`src/rtl/silly_stim_seq_pkg.sv`:
```
// silly_stim_seq shared types and constants.
// Optional random tail: SILLY_SEQ_RANDOM_EN.
package silly_seq_pkg;

  typedef enum logic [1:0] {
    IDLE,
    RUN,
    RAND,
    DONE
  } state_t;

  localparam int NUM_VEC = 8;

  // Entry i is {a,b,c} for vector i.
  localparam logic [NUM_VEC-1:0][2:0] VEC_ORDER = {
    3'b111, 3'b101, 3'b110, 3'b011,
    3'b100, 3'b010, 3'b001, 3'b000
  };

  localparam logic [3:0] LFSR_SEED = 4'b1001;

  function automatic logic lfsr_fb(input logic [3:0] q);
    return q[3] ^ q[2];
  endfunction

endpackage

```
`src/rtl/silly_stim_seq_if.sv`:
```
// Stimulus/response bundle between sequencer and consumer.
// rand_resp exists only with SILLY_SEQ_RANDOM_EN.
interface silly_stim_seq_if
`ifdef SILLY_SEQ_RANDOM_EN
  #(parameter int N_RAND = 3)
`endif
  ;
  logic        start;
  logic        y_in;
  logic        z_in;
  logic        a;
  logic        b;
  logic        c;
  logic        busy;
  logic        done;
  logic [2:0]  vec_idx;
  logic [15:0] resp;
`ifdef SILLY_SEQ_RANDOM_EN
  logic [2*N_RAND-1:0] rand_resp;

  modport master (
    input  start, y_in, z_in,
    output a, b, c, busy, done,
    output vec_idx, resp, rand_resp
  );

  modport slave (
    output start, y_in, z_in,
    input  a, b, c, busy, done,
    input  vec_idx, resp, rand_resp
  );
`else
  modport master (
    input  start, y_in, z_in,
    output a, b, c, busy, done,
    output vec_idx, resp
  );

  modport slave (
    output start, y_in, z_in,
    input  a, b, c, busy, done,
    input  vec_idx, resp
  );
`endif
endinterface

```
`src/rtl/silly_stim_seq_lfsr.sv`:
```
// 4-bit Fibonacci LFSR, shift left, tap q[3]^q[2].
// Used only with SILLY_SEQ_RANDOM_EN.
module silly_seq_lfsr
  import silly_seq_pkg::*;
(
  input  logic       clk,
  input  logic       reset,
  input  logic       load,
  input  logic       adv,
  output logic [1:0] tap,
  output logic [1:0] tap_nxt
);

  logic [3:0] q;

  // Seed on load, step on advance.
  always_ff @(posedge clk or posedge reset) begin
    if (reset) begin
      q <= LFSR_SEED;
    end else if (load) begin
      q <= LFSR_SEED;
    end else if (adv) begin
      q <= {q[2:0], lfsr_fb(q)};
    end
  end

  assign tap     = q[1:0];
  assign tap_nxt = {q[0], lfsr_fb(q)};

endmodule

```
`src/rtl/silly_stim_seq.sv`:
```
// Self-timed stimulus sequencer and response capture for silly.
// SILLY_SEQ_RANDOM_EN adds an LFSR-driven random tail.
module silly_stim_seq
  import silly_seq_pkg::*;
#(
  parameter int HOLD_CYCLES = 1
`ifdef SILLY_SEQ_RANDOM_EN
  ,
  parameter int N_RAND = 3
`endif
) (
  input  logic             clk,
  input  logic             reset,
  silly_stim_seq_if.master bus
);

  localparam int CW = $clog2(HOLD_CYCLES + 1);

  state_t        state_q, state_d;
  logic [CW-1:0] cnt_q, cnt_d;
  logic [2:0]    idx_q, idx_d;
  logic [2:0]    abc_q, abc_d;
  logic [15:0]   resp_q, resp_d;
  logic          last_hold;

  assign last_hold = (cnt_q == CW'(HOLD_CYCLES - 1));

`ifdef SILLY_SEQ_RANDOM_EN
  localparam int RW = (N_RAND > 1) ? $clog2(N_RAND) : 1;

  logic [RW-1:0]       ridx_q, ridx_d;
  logic [2*N_RAND-1:0] rresp_q, rresp_d;
  logic                lfsr_load;
  logic                lfsr_adv;
  logic [1:0]          tap;
  logic [1:0]          tap_nxt;

  silly_seq_lfsr u_lfsr (
    .clk     (clk),
    .reset   (reset),
    .load    (lfsr_load),
    .adv     (lfsr_adv),
    .tap     (tap),
    .tap_nxt (tap_nxt)
  );
`endif

  // Next-state, vector stepping and response capture.
  always_comb begin
    state_d = state_q;
    cnt_d   = cnt_q;
    idx_d   = idx_q;
    abc_d   = abc_q;
    resp_d  = resp_q;
`ifdef SILLY_SEQ_RANDOM_EN
    ridx_d    = ridx_q;
    rresp_d   = rresp_q;
    lfsr_load = 1'b0;
    lfsr_adv  = 1'b0;
`endif
    unique case (state_q)
      IDLE, DONE: begin
        if (bus.start) begin
          state_d = RUN;
          cnt_d   = '0;
          idx_d   = '0;
          abc_d   = VEC_ORDER[0];
          resp_d  = '0;
`ifdef SILLY_SEQ_RANDOM_EN
          ridx_d    = '0;
          rresp_d   = '0;
          lfsr_load = 1'b1;
`endif
        end
      end
      RUN: begin
        cnt_d = cnt_q + 1'b1;
        if (last_hold) begin
          cnt_d = '0;
          resp_d[{idx_q, 1'b0} +: 2] = {bus.y_in, bus.z_in};
          if (idx_q == 3'(NUM_VEC - 1)) begin
`ifdef SILLY_SEQ_RANDOM_EN
            state_d = RAND;
            abc_d   = {1'b1, tap[0], tap[1]};
`else
            state_d = DONE;
`endif
          end else begin
            idx_d = idx_q + 3'd1;
            abc_d = VEC_ORDER[idx_q + 3'd1];
          end
        end
      end
`ifdef SILLY_SEQ_RANDOM_EN
      RAND: begin
        cnt_d = cnt_q + 1'b1;
        if (last_hold) begin
          cnt_d    = '0;
          lfsr_adv = 1'b1;
          rresp_d[{ridx_q, 1'b0} +: 2] = {bus.y_in, bus.z_in};
          if (ridx_q == RW'(N_RAND - 1)) begin
            state_d = DONE;
          end else begin
            ridx_d = ridx_q + 1'b1;
            abc_d  = {1'b1, tap_nxt[0], tap_nxt[1]};
          end
        end
      end
`endif
      default: begin
        state_d = IDLE;
      end
    endcase
  end

  // Sequencer state and datapath registers.
  always_ff @(posedge clk or posedge reset) begin
    if (reset) begin
      state_q <= IDLE;
      cnt_q   <= '0;
      idx_q   <= '0;
      abc_q   <= '0;
      resp_q  <= '0;
`ifdef SILLY_SEQ_RANDOM_EN
      ridx_q  <= '0;
      rresp_q <= '0;
`endif
    end else begin
      state_q <= state_d;
      cnt_q   <= cnt_d;
      idx_q   <= idx_d;
      abc_q   <= abc_d;
      resp_q  <= resp_d;
`ifdef SILLY_SEQ_RANDOM_EN
      ridx_q  <= ridx_d;
      rresp_q <= rresp_d;
`endif
    end
  end

  assign bus.a       = abc_q[2];
  assign bus.b       = abc_q[1];
  assign bus.c       = abc_q[0];
  assign bus.busy    = (state_q == RUN) || (state_q == RAND);
  assign bus.done    = (state_q == DONE);
  assign bus.vec_idx = idx_q;
  assign bus.resp    = resp_q;
`ifdef SILLY_SEQ_RANDOM_EN
  assign bus.rand_resp = rresp_q;
`endif

endmodule
```
`src/flat_wrapper.sv`:
```
// flat-port wrapper written by rule: the top's interface ports become plain ports
module silly_stim_seq_flat import silly_seq_pkg::*;
#(
  parameter int HOLD_CYCLES = 1

)
  (clk, reset, bus_start, bus_y_in, bus_z_in, bus_a, bus_b, bus_c, bus_busy, bus_done, bus_vec_idx, bus_resp);
  silly_stim_seq_if bus_i ();
  input  logic clk;
  input  logic reset;
  input wire logic [$bits(bus_i.start)-1:0] bus_start;
  input wire logic [$bits(bus_i.y_in)-1:0] bus_y_in;
  input wire logic [$bits(bus_i.z_in)-1:0] bus_z_in;
  output wire logic [$bits(bus_i.a)-1:0] bus_a;
  output wire logic [$bits(bus_i.b)-1:0] bus_b;
  output wire logic [$bits(bus_i.c)-1:0] bus_c;
  output wire logic [$bits(bus_i.busy)-1:0] bus_busy;
  output wire logic [$bits(bus_i.done)-1:0] bus_done;
  output wire logic [$bits(bus_i.vec_idx)-1:0] bus_vec_idx;
  output wire logic [$bits(bus_i.resp)-1:0] bus_resp;
  assign bus_i.start = bus_start;
  assign bus_i.y_in = bus_y_in;
  assign bus_i.z_in = bus_z_in;
  assign bus_a = bus_i.a;
  assign bus_b = bus_i.b;
  assign bus_c = bus_i.c;
  assign bus_busy = bus_i.busy;
  assign bus_done = bus_i.done;
  assign bus_vec_idx = bus_i.vec_idx;
  assign bus_resp = bus_i.resp;
  silly_stim_seq #(.HOLD_CYCLES(HOLD_CYCLES)) u_core (.clk(clk), .reset(reset), .bus(bus_i));
endmodule
```
`config.mk`:
```
export PLATFORM = ihp-sg13g2
export DESIGN_NAME = silly_stim_seq_flat
export DESIGN_NICKNAME = d
export VERILOG_FILES = /design/src/rtl/silly_stim_seq_pkg.sv /design/src/rtl/silly_stim_seq_if.sv /design/src/rtl/silly_stim_seq_lfsr.sv /design/src/rtl/silly_stim_seq.sv /design/src/flat_wrapper.sv
export SDC_FILE = /design/constraint.sdc
export NUM_CORES = 1
export LEC_CHECK = 0
export ABC_CLOCK_PERIOD_IN_PS = 2300
export BUFFER_PORTS_ARGS = -buffer_cell sg13g2_buf_2
export CORE_UTILIZATION = 40
export CTS_CLUSTER_DIAMETER = 40
export DETAILED_ROUTE_END_ITERATION = 16
export GPL_TIMING_DRIVEN = 0
export SETUP_SLACK_MARGIN = 0.4
export SLEW_MARGIN = 20
export SYNTH_ARGS = -nofsm -noshare
export SYNTH_HDL_FRONTEND = slang
export SYNTH_HIERARCHICAL = 1
export SYNTH_SLANG_ARGS = --single-unit
```
`constraint.sdc`:
```
create_clock -name clk -period 2.3 [get_ports clk]
set_input_delay 0.23 -clock clk [delete_from_list [all_inputs] [get_ports clk]]
set_output_delay 0.23 -clock clk [all_outputs]
set_load 0.02 [all_outputs]
```
Yosys cells after proc, flatten, opt, wreduce, memory -nomap -nowiden
Memories as Yosys holds them, arrays and structs flattened.
Cells that the tools add are included.
{ "word_totals": {"reg_bits": 25, "mem_bits_ro": 24, "elab_cells": 47, "n_memories": 1} }
{ "mem_list": {"columns": ["memory", "depth", "word_bits", "rd", "rd_ports_with_merged_regs", "wr", "line_no", "source"], "rows": [
  ["(name not given)", 8, 3, 1, 0, 0, "silly_stim_seq.sv:90", "abc_d = VEC_ORDER[idx_q + 3'd1];"]
]} }
{ "classes": {"add_sub_neg": 3, "n_lt_le_gt_ge": 1, "n_eq_ne": 8, "n_shift": 2, "n_mux": 19, "reduce_logical": 8} }
{ "op_table": {"columns": ["cell", "count"], "rows": [
  ["$mux W16", 2],
  ["$pmux W16 S2", 1],
  ["$mux W3", 6],
  ["$bwmux W16", 1],
  ["$shift A2 B6 Y16 const A", 1],
  ["$shiftx A2 B6 Y16", 1],
  ["$pmux W3 S2", 2],
  ["$mux W2", 3],
  ["$ne A2 B2 Y1 const B", 3],
  ["$neg A4 Y6", 1],
  ["$reduce_and A3 Y1", 2],
  ["$eq A2 B2 Y1 const B", 2],
  ["$lt A3 B4 Y1 const B", 1],
  ["$pmux W2 S2", 1],
  ["$reduce_and A4 Y1", 1],
  ["$add A3 B1 Y3 const B", 1],
  ["$eq A3 B3 Y1 const B", 1],
  ["$eq A2 B1 Y1 const B", 1],
  ["$logic_not A2 Y1", 1],
  ["$mux W1", 2],
  ["$ne A2 B1 Y1 const B", 1],
  ["$pmux W1 S2", 1],
  ["$reduce_and A2 Y1", 1],
  ["$reduce_bool A2 Y1", 1],
  ["3 further kinds", 3]
]} }

Depth between registers and ports, before layout
Gate-level depths: netlist (run 1).
{ "logic_depth": {"word_depth": 6, "ltp_mapped": 6, "mapped_depth_nobuf": 4} }

Worst setup path after synthesis (run 1)
No wires, ideal clock.
{ "synth_timing": {"kind": "register -> register", "start": "reg u_core.idx_q[1], in the netlist u_core/bus.vec_idx[1]", "end": "reg u_core.resp_q[4], in the netlist u_core/bus.resp[4]", "arrival_time_ns": 0.765, "required_ns": 2.181, "path_slack_ns": 1.416, "stages_incl_launch_ff": 5, "n_path_buf": 0, "path_cell_list": "dfrbpq_1 > nor2b_1 > a221oi_1 > or2_1 > a21o_1"} }
{ "synth_via": {"elab_chain_cells": 5, "elab_cells_between_ends": 6} }
{ "synth_lines": {"columns": ["element", "line_no", "source"], "rows": [
  ["start: declaration", "silly_stim_seq.sv:21", "logic [2:0] idx_q, idx_d;"],
  ["start signal: assignment", "silly_stim_seq.sv:131", "idx_q <= idx_d;"],
  ["$neg A4 Y6 *", "silly_stim_seq.sv:80", "resp_d[{idx_q, 1'b0} +: 2] = {bus.y_in, bus.z_in};"],
  ["$shiftx A2 B6 Y16 or $shift A2 B6 Y16 (tied branches)", "silly_stim_seq.sv:80", null],
  ["$bwmux W16 *", "silly_stim_seq.sv:80", null],
  ["$mux W16 *", "silly_stim_seq.sv:78", "if (last_hold) begin"],
  ["$pmux W16 S2 *", "silly_stim_seq.sv:61", "unique case (state_q)"],
  ["end signal: assignment", "silly_stim_seq.sv:133", "resp_q <= resp_d;"],
  ["end: declaration", "silly_stim_seq.sv:23", "logic [15:0] resp_q, resp_d;"]
]} }
Every way passes the cells marked *; elsewhere a longest branch is shown, timed or not. The select of a mux whose other input is x is not followed.
A chain may end at the register's enable or synchronous reset.

Worst setup path in the final report (run 1)
{ "layout_timing": {"start": "reg u_core.state_q[1]", "end": "reg u_core.resp_q[14], in the netlist u_core/bus.resp[14]"} }
{ "layout_via": {"elab_chain_cells": 4, "elab_cells_between_ends": 9} }
{ "layout_lines": {"columns": ["element", "line_no", "source"], "rows": [
  ["start: declaration", "silly_stim_seq.sv:19", "state_t state_q, state_d;"],
  ["start signal: assignment", "silly_stim_seq.sv:129", "state_q <= state_d;"],
  ["$eq A2 B2 Y1 or $logic_not A2 Y1 (tied branches)", "silly_stim_seq.sv:61", null],
  ["$reduce_or A2 Y1", "silly_stim_seq.sv:61", null],
  ["$ne A2 B2 Y1 (no line) or $reduce_bool A2 Y1 (tied branches)", null, null],
  ["$reduce_and A3 Y1 (no line)", null, null]
]} }
Several ways; a longest one is shown, not always the timed one.

==> metrics.md, run 1 <==
| Metric | Value |
|---|---|
| Initial Util | 0.4180 |
| Gate Count Post-Synth | 132 |
| Share of layout cells above drive strength 1 | 0.2457 |
| Leak Pwr | 180.7 nW |
| #FFs+latches synth | 24 |
| Post-CTS Resized | 0 |
| Number of setup buffers added after CTS | 0 |
| Area contributors post-synth | dfrbpq_1 53%, o21ai_1 9.7%, nand3_1 8.1% |
| Cell breakdown of the critical path | buf_8, buf_1, nor2b_2, buf_4, buf_1, buf_8, buf_1, nand3b_1, o21ai_1 |
| Height of the die | 109.7 µm |
| Fmax | 670.5 MHz |
| DP HPWL | 3.590 mm |
| Max_cap viols | 0 |
| R2R setup slack | 0.81 ns |
| Root Driver | buf_4 |
| Mapped cell area | 2234 µm² |
| Die W | 109.7 µm |
| CP max-delay cell | nand3b_1 |
| Slew Viols, Final | 0 |
| Largest net degree at the start of global routing | 9 |
| CTS tree | built |
| Hold Fails Final Rpt | 0 |
| Hold Crit Start | bus_z_in |
| Layout Skew | 0.006043 ns |
| Pwr/cell area | 714.9 nW/µm² |
| Worst VDD drop | 9.251 mV |
| Worst skew pair latency | 0.19 ns |
| Placement Setup Slack | 0.8482 ns |
| Final instance area | 2633 µm² |
| Cts hold-fix bufs | 0 |
| Critical path type | reg -> reg |
| Cts bufs inserted | 5 |
| CP Max Fanout | 8 |
| Initial antenna violation count | 0 |
| Post-synthesis net count | 137 |
| Num rows | 19 |
| Endpoint, Worst Hold | u_core/bus.resp[0] |
| GP Congestion | 0.4820 |
| Pins over their fanout limit | 0 |
| Placement Cell Area | 2560 µm² |
| Worst Path Arrival | 1.54 ns |
| Worst-case reg-to-reg path depth | 9 |
| Reg-to-reg startpoint | u_core/state_q[1] |
| Global-route wire length before repair | 7.473 mm |
| Synth warn | 4 |
| Fin crit share | 0.6485 |
| Reg-to-reg critical path endpoint | u_core/bus.resp[14] |
| Final setup margin | 0.8085 ns |
| Nets@finish | 182 |
| Tap Count | 0 |
| WL final | 4.471 mm |
| Antenna diodes | 0 |
| Core Region | 5343 µm² |
| Syn Area/Cell | 16.92 µm² |
| Status | complete, no violations |
| Synth cell count leaders | 24 x dfrbpq_1, 24 x o21ai_1, 20 x nand3_1 |
| Via count | 1083 |
| RSZ-0062 raised after global routing | no |
| Max H-tree Level | 2 |
| Crit path top cell by count | buf_1 |
| Startpoint Class | register |
| FILL cells | 328 |
| Biggest area consumer among synthesized cells | dfrbpq_1 |
| Vias in the first global route | 1146 |
| Max Buffers Root-to-Sink | 2 |
| Max_slew headroom | 0.9045 |
| Iter 0 DRT Violations | 110 |
| Pre-antenna DRT Iters | 4 |
| Total power | 1.882 mW |
| Final ANT Viol Nets | 0 |
| Clock-pin slew on the worst setup and hold paths | 0.04 ns |
| Sum Neg Setup Slack | 0 ns |
| Register area | 1176 µm² |
| Routed vias/inst | 6.189 |
| CP peak stage delay | 0.22 ns |
| Final setup viols | 0 |
| Area Overhead vs Synth | 17.87% |
| Worst slew pin tran | 0.2394 ns |
| Worst endpoint required time | 2.35 ns |
| DRC violations left | 0 |
| Sink Count | 24 |
| Seq/Total Area, Yosys | 0.5264 |
| Most common flop cell mapped by yosys | dfrbpq_1 |
| Post-synth cell types | 27 |
| GRT overflow | 0 |
| I/O pin count | 29 |
| CP endpoint kind | register |
| Worst Hold Class | in -> reg |
| Hold Path Depth | 3 |
| Hold Slack | 0.2491 ns |
| Synth top area share | 0.5264 |
| Global Route Usage Sum | 0.05525 |
| DR WL/cell | 25.55 µm |
| I/O Buffers | 28 |
| Die area | 12040 µm² |
| Multi-input logic area | 896.3 µm² |
| Period minus WS final | 1.491 ns |
[flip-flops by register name, summed over array words and instances (netlist names)]
signal / flops
u_core/bus.resp: 16
u_core/state_q: 2
u_core/abc_q: 3
u_core/bus.vec_idx: 3
[stage by stage]
step / utilization / std cells
floorplan: - / 132
global route: 0.4927 / 175
global placement: 0.4655 / 160
finish: 0.4927 / 175
detailed placement: 0.4791 / 170
CTS: 0.4927 / 175
[cell families after synthesis]
family,share of synthesized area
AND/OR/NAND/NOR,0.2348
AO/OA/AOI/OAI,0.1470
flip-flops,0.5264
buffers and inverters,0.07230
XOR/XNOR,0.01950
[layout make-up]
class	instances	share of cell area
Buffer	7	0.04066
Multi-Input combinational cell	91	0.3405
Sequential cell	24	0.4466
Timing Repair Buffer	38	0.1241
Inverter	10	0.02068
Clock buffer	5	0.02757
[placed cells by master (no fill, tap or decap)]
cell,count
nor2b_1,2
nor4_2,1
buf_2,28
nand2b_1,3
nand3_1,20
buf_1,13
and2_2,1
nor2_1,4
a221oi_1,3
dfrbpq_1,24
nor2b_2,2
or2_1,1
xnor2_1,2
and2_1,2
xor2_1,1
nand3b_1,3
and4_1,2
a21oi_1,2
nor2_2,1
inv_1,10
buf_4,6
a21o_1,3
nand4_1,2
o21ai_1,24
nand2_1,10
nand2_2,1
buf_8,3
a22oi_1,1
[critical path, delay by kind of cell, from the launching register on]
kind / cells / cell delay, ns
buffers and inverters: 6 / 0.74
AND/OR/NAND/NOR: 2 / 0.30
flip-flops: 1 / 0.18
AO/OA/AOI/OAI: 1 / 0.13
[routing by layer]
metal	vias up	wire (µm)	track usage
Metal3	16	1909	0.07870
Metal2	496	2449	0.1507
Metal5	-	0	0
Metal4	0	112	0.001599
Metal1	571	-	-
[power breakdown]
| group | switching, mW | internal (mW) | total [mW] |
|---|---|---|---|
| clock | 0.0865 | 0.0802 | 0.167 |
| sequential | 0.0686 | 0.816 | 0.885 |
| combinational | 0.489 | 0.342 | 0.831 |
| total | 0.644 | 1.24 | 1.88 |
[worst max-delay path by stage]
stage / from / end / slack [ns] / depth (start not counted)
floorplan: u_core/bus.vec_idx[1] / u_core/bus.resp[4] / 1.42 / 4
global placement: reset / u_core/bus.resp[14] / 1.24 / 2
detailed placement: u_core/state_q[1] / u_core/bus.resp[10] / 0.85 / 9
CTS: u_core/state_q[1] / u_core/bus.resp[10] / 0.83 / 9
global route: u_core/state_q[1] / u_core/bus.resp[12] / 0.71 / 9
finish: u_core/state_q[1] / u_core/bus.resp[14] / 0.81 / 9
Note: power is estimated with default switching activity, not from simulation.
==> run 2: changes to the inputs <==
Settings changed: ABC_CLOCK_PERIOD_IN_PS 2300 to 1200.
Clock period 2.3 ns to 1.2 ns, I/O delays scaled along.
==> metrics.md, run 2 (synthesis results as in run 1) <==
| Metric | Value |
|---|---|
| Final instance area | 3159 µm² (+20%) |
| Height of the die | 109.7 µm (unchanged) |
| Reg-to-reg startpoint | u_core/state_q[1] |
| Worst slew pin tran | 0.2276 ns (-0.01175 ns) |
| Placement Cell Area | 2618 µm² (+2.3%) |
| Max reg flops | 16 (unchanged) |
| Hold Path Depth | 3 (unchanged) |
| Placed Instances | 171 (+0.59%) |
| DP HPWL | 3.557 mm (-0.91%) |
| Pins over their fanout limit | 0 (unchanged) |
| Final setup viols | 0 (unchanged) |
| Pwr/cell area | 1367 nW/µm² (+91%) |
| Area Overhead vs Synth | 41.43% |
| Total power | 4.317 mW (+130%) |
| Status | complete, no violations |
| Critical Path Source | u_core/state_q[1] |
| Fin crit share | 0.8678 (+0.2194) |
| Die area | 12040 µm² (unchanged) |
| Global Route Usage Sum | 0.06097 (+0.005721) |
| Worst-case reg-to-reg path depth | 10 (+1) |
| Initial Util | 0.4180 (unchanged) |
| Pre-antenna DRT Iters | 4 (unchanged) |
| Cts hold-fix bufs | 0 (unchanged) |
| Max H-tree Level | 2 (unchanged) |
| Vias in the first global route | 1243 (+8.5%) |
| Core Region | 5343 µm² (unchanged) |
| Hold Crit Start | bus_z_in |
| Share of layout cells above drive strength 1 | 0.3498 (+0.1040) |
| Tap Count | 0 (unchanged) |
| Initial antenna violation count | 0 (unchanged) |
| Startpoint Class | register |
| Sum Neg Setup Slack | 0 ns (unchanged) |
| Sink Count | 24 (unchanged) |
| Fmax | 960.2 MHz (+43%) |
| Critical path type | reg -> reg |
| Leak Pwr | 160.4 nW (-11%) |
| DR WL/cell | 24.91 µm (-2.5%) |
| WL final | 5.056 mm (+13%) |
| Worst endpoint required time | 1.26 ns (-1.09 ns) |
| Max_cap viols | 0 (unchanged) |
| Final ANT Viol Nets | 0 (unchanged) |
| DRC violations left | 0 (unchanged) |
| CP endpoint kind | register |
| Via count | 1204 (+11%) |
| Clock-pin slew on the worst setup and hold paths | 0.05 ns (about the same) |
| Post-route insts no fill | 203 (+16%) |
| Largest net degree at the start of global routing | 9 (unchanged) |
| GP Congestion | 0.4834 (+0.29%) |
| I/O Buffers | 28 (unchanged) |
| Global-route wire length before repair | 8.215 mm (+9.9%) |
| Most frequent cells in the layout | 33 x buf_2, 25 x buf_1, 24 x o21ai_1 |
| Slew Viols, Final | 0 (unchanged) |
| I/O pin count | 29 (unchanged) |
| Die W | 109.7 µm (unchanged) |
| Layout Skew | 0.006489 ns (+0.0004465 ns) |
| Worst skew pair latency | 0.20 ns (about the same) |
| Hold Fails Final Rpt | 0 (unchanged) |
| Antenna diodes | 0 (unchanged) |
| Nets@finish | 207 (+14%) |
| Max Buffers Root-to-Sink | 2 (unchanged) |
| Max_slew headroom | 0.9092 (+0.004688) |
| Iter 0 DRT Violations | 99 (-10%) |
| Cts bufs inserted | 5 (unchanged) |
| Period minus WS final | 1.041 ns (-0.4501 ns) |
| Num rows | 19 (unchanged) |
| CTS tree | built |
| RSZ-0062 raised after global routing | yes |
| Worst Hold Class | in -> reg |
| Root Driver | buf_4 |
| GRT overflow | 0 (unchanged) |
| Commonest non-fill, non-tap cell in the layout | buf_2 |
| Routed vias/inst | 5.931 (-4.2%) |
| Worst VDD drop | 16.22 mV (+75%) |
| CP Max Fanout | 6 (-2) |
| Worst Path Arrival | 1.10 ns (-0.44 ns) |
-- run 2: layout make-up --
type | instances | area (µm²)
fill | 292 | 2185
timing repair buffer | 63 | 754.8
sequential | 24 | 1183
inverter | 10 | 58.06
buffer | 7 | 148.8
clock buffer | 8 | 94.35
multi-input combinational | 91 | 919.9
-- run 2: path summary, 6_finish.rpt --
path / end / slack (ns)
setup / recovery: u_core/abc_q[1] / 0.16
setup reg to reg: u_core/abc_q[1] / 0.16
max in group asynchronous: u_core/bus.resp[14] / 0.49
hold / removal: u_core/bus.resp[0] / 0.14
min in group asynchronous: u_core/bus.resp[3] / 0.23
hold reg to reg: u_core/bus.resp[8] / 0.29
-- run 2: per-stage QoR --
stage,utilization,hold WS [ns],worst slack [ns]
CTS,0.5776,0.1313,0.1585
global placement,0.4750,0.2779,0.2446
detailed placement,0.4900,0.2798,-0.2347
floorplan,-,0.2014,0.3760
finish,0.5912,0.1357,0.1586
global route,0.5912,0.1362,0.08242
-- run 2: worst max-delay path, stage by stage (launching register included) --
cell and delay (ns):
dfrbpq_2 0.20, buf_8 0.07, buf_16 0.06, nor2b_2 0.03, buf_8 0.08, buf_16 0.07, buf_16 0.07, buf_16 0.07
buf_8 0.08, nand3b_1 0.05, nand4_1 0.12
-- run 2: layer usage --
| metal | vias to the layer above | routed length [µm] | GRT usage | part of all wire |
|---|---|---|---|---|
| Metal2 | 533 | 2712 | 0.1619 | 0.54 |
| Metal5 | - | 0 | 0 | 0 |
| Metal4 | 0 | 217 | 0.0003997 | 0.043 |
| Metal1 | 624 | - | - | - |
| Metal3 | 47 | 2126 | 0.09112 | 0.42 |
-- run 2: where the power goes --
part | internal, mW | switching, mW
clock network | 0.182 | 0.187
registers | 1.57 | 0.138
logic | 1.16 | 1.08
total | 2.92 | 1.40
-- run 2: what timing repair did --
item | CTS | global route
setup endpoints to repair | 34 | 26
setup buffers | 19 | 5
pin swaps | 16 | 7
gates resized for setup | 30 | 4
==> run 3: changes to the inputs <==
Settings changed: BUFFER_PORTS_ARGS -buffer_cell sg13g2_buf_2 to -buffer_cell sg13g2_buf_4, GPL_TIMING_DRIVEN 0 to default, MAX_ROUTING_LAYER from default to Metal4.
==> metrics.md, run 3 (synthesis results as in run 1) <==
| Metric | Value |
|---|---|
| Status | complete, no violations |
| Critical path depth | 6 (-4) |
| I/O Buffers | 28 (unchanged) |
| GP Congestion | 0.5965 (+23%) |
| Height of the die | 109.7 µm (unchanged) |
| GRT overflow | 0 (unchanged) |
| Worst VDD drop | 9.115 mV (-44%) |
| Worst Path Arrival | 1.00 ns (-0.10 ns) |
| Startpoint Class | register |
| R2R setup slack | 0.26 ns (+0.11 ns) |
| Num rows | 19 (unchanged) |
| Max reg flops | 16 (unchanged) |
| Clock-pin slew on the worst setup and hold paths | 0.05 ns (about the same) |
| Pwr/cell area | 1345 nW/µm² (-1.6%) |
| Most frequent cells in the layout | 36 x buf_4, 27 x buf_1, 24 x o21ai_1 |
| Max H-tree Level | 2 (unchanged) |
| CP endpoint kind | register |
| RSZ-0062 raised after global routing | yes |
| Largest net degree at the start of global routing | 9 (unchanged) |
| Commonest non-fill, non-tap cell in the layout | buf_4 |
| Cell breakdown of the critical path | buf_8, buf_1, buf_1, a221oi_1, o21ai_1, o21ai_1 |
| Period minus WS final | 0.9360 ns (-0.1054 ns) |
| DP HPWL | 3.558 mm (about the same) |
| DR WL/cell | 24.46 µm (-1.8%) |
| Worst skew pair latency | 0.19 ns (about the same) |
| Placed Instances | 164 (-4.1%) |
| Hold Slack | 0.1171 ns (-0.01858 ns) |
| Cts bufs inserted | 5 (unchanged) |
| Fmax | 1068 MHz (+11%) |
| Worst-case reg-to-reg path depth | 6 (-4) |
| Tap Count | 0 (unchanged) |
| CTS tree | built |
| CP max-delay cell | a221oi_1 |
| Vias in the first global route | 1138 (-8.4%) |
| CP top delay family | compound AO/OA/AOI/OAI gates |
| Nets@finish | 198 (-4.3%) |
| DRC violations left | 0 (unchanged) |
| Max Buffers Root-to-Sink | 2 (unchanged) |
| Die area | 12040 µm² (unchanged) |
| Layout Skew | 0.002780 ns (-0.003710 ns) |
| Pins over their fanout limit | 0 (unchanged) |
| Final setup margin | 0.2640 ns (+0.1054 ns) |
| Sum Neg Setup Slack | 0 ns (unchanged) |
| Root Driver | buf_4 |
| Max_cap viols | 0 (unchanged) |
| Core Region | 5343 µm² (unchanged) |
| Worst Path Buf+Inv | 3 (-4) |
| Worst endpoint required time | 1.26 ns (about the same) |
| Initial Util | 0.4180 (unchanged) |
| Hold Fails Final Rpt | 0 (unchanged) |
| Sink Count | 24 (unchanged) |
| Total power | 4.004 mW (-7.3%) |
| Max_slew headroom | 0.9066 (-0.002651) |
| Critical path type | reg -> reg |
| CP Max Fanout | 4 (-2) |
| Worst slew pin tran | 0.2343 ns (+0.006648 ns) |
| FILL cells | 299 (+2.4%) |
| Leak Pwr | 168.4 nW (+4.9%) |
| Hold Path Depth | 3 (unchanged) |
| Final ANT Viol Nets | 0 (unchanged) |
| Pre-antenna DRT Iters | 4 (unchanged) |
| Worst Hold Class | in -> reg |
| Placement Setup Slack | 0.1887 ns (+0.4234 ns) |
| I/O pin count | 29 (unchanged) |
| WL final | 4.745 mm (-6.2%) |
| Share of layout cells above drive strength 1 | 0.3093 (-0.04048) |
| Fin crit share | 0.7800 (-0.08783) |
| Antenna diodes | 0 (unchanged) |
| Post-route insts no fill | 194 (-4.4%) |
| Global-route wire length before repair | 7.300 mm (-11%) |
| Initial antenna violation count | 0 (unchanged) |
| Area Overhead vs Synth | 33.31% |
| Final setup viols | 0 (unchanged) |
| Global Route Usage Sum | 0.07669 (+0.01573) |
| Routed vias/inst | 6.067 (+2.3%) |
| Slew Viols, Final | 0 (unchanged) |
| CP peak stage delay | 0.22 ns (+0.02 ns) |
| Die W | 109.7 µm (unchanged) |
| Via count | 1177 (-2.2%) |
| Iter 0 DRT Violations | 111 (+12%) |
==> run 3: what timing repair did <==
action / in CTS / in global routing
endpoints found under the setup margin: 27 / 26
endpoints found under the hold margin: 0 / 0
hold buffers: 0 / 0
gates cloned: 0 / 0
setup buffers: 14 / 8
resized for setup: 15 / 7
pin swaps: 20 / 5
==> run 3: cell type report <==
type | instances | area [µm²] | area share
inverter | 10 | 56.25 | 0.01889
clock buffer | 8 | 94.35 | 0.03169
multi-input combinational | 91 | 919.9 | 0.3090
timing repair buffer | 61 | 722.1 | 0.2425
sequential | 24 | 1185 | 0.3979
==> run 3: worst paths after layout <==
path,startpoint,end
setup reg to reg,u_core/state_q[1],u_core/bus.resp[14]
min in group asynchronous,reset,u_core/bus.resp[11]
setup / recovery,u_core/state_q[1],u_core/bus.resp[14]
hold reg to reg,u_core/bus.resp[12],u_core/bus.resp[12]
hold / removal,bus_y_in,u_core/bus.resp[9]
max in group asynchronous,reset,u_core/state_q[0]
==> run 3: through the flow <==
step / util / area (µm²)
2_1_floorplan: - / 2284
3_5_place_dp: 0.4907 / 2622
3_3_place_gp: 0.4907 / 2622
6_report: 0.5572 / 2977
5_1_grt: 0.5572 / 2977
4_1_cts: 0.5402 / 2887
==> run 3: report_power, final <==
part	switching (mW)	internal, mW	total, mW
clock network	0.183	0.182	0.365
logic	0.985	0.926	1.91
registers	0.151	1.58	1.73
==> run 3: worst min-delay path: stages <==
cell     delay (ns)
buf_4          0.07
inv_1          0.03
o21ai_1        0.05
==> run 3: metal layers <==
metal / global-route usage / part of all wire / up-vias / wire (µm)
Metal1: - / - / 605 / -
Metal2: 0.1471 / 0.54 / 524 / 2583
Metal3: 0.08136 / 0.42 / 48 / 1980
Metal4: 0 / 0.038 / 0 / 181
Metal5: - / 0 / - / 0
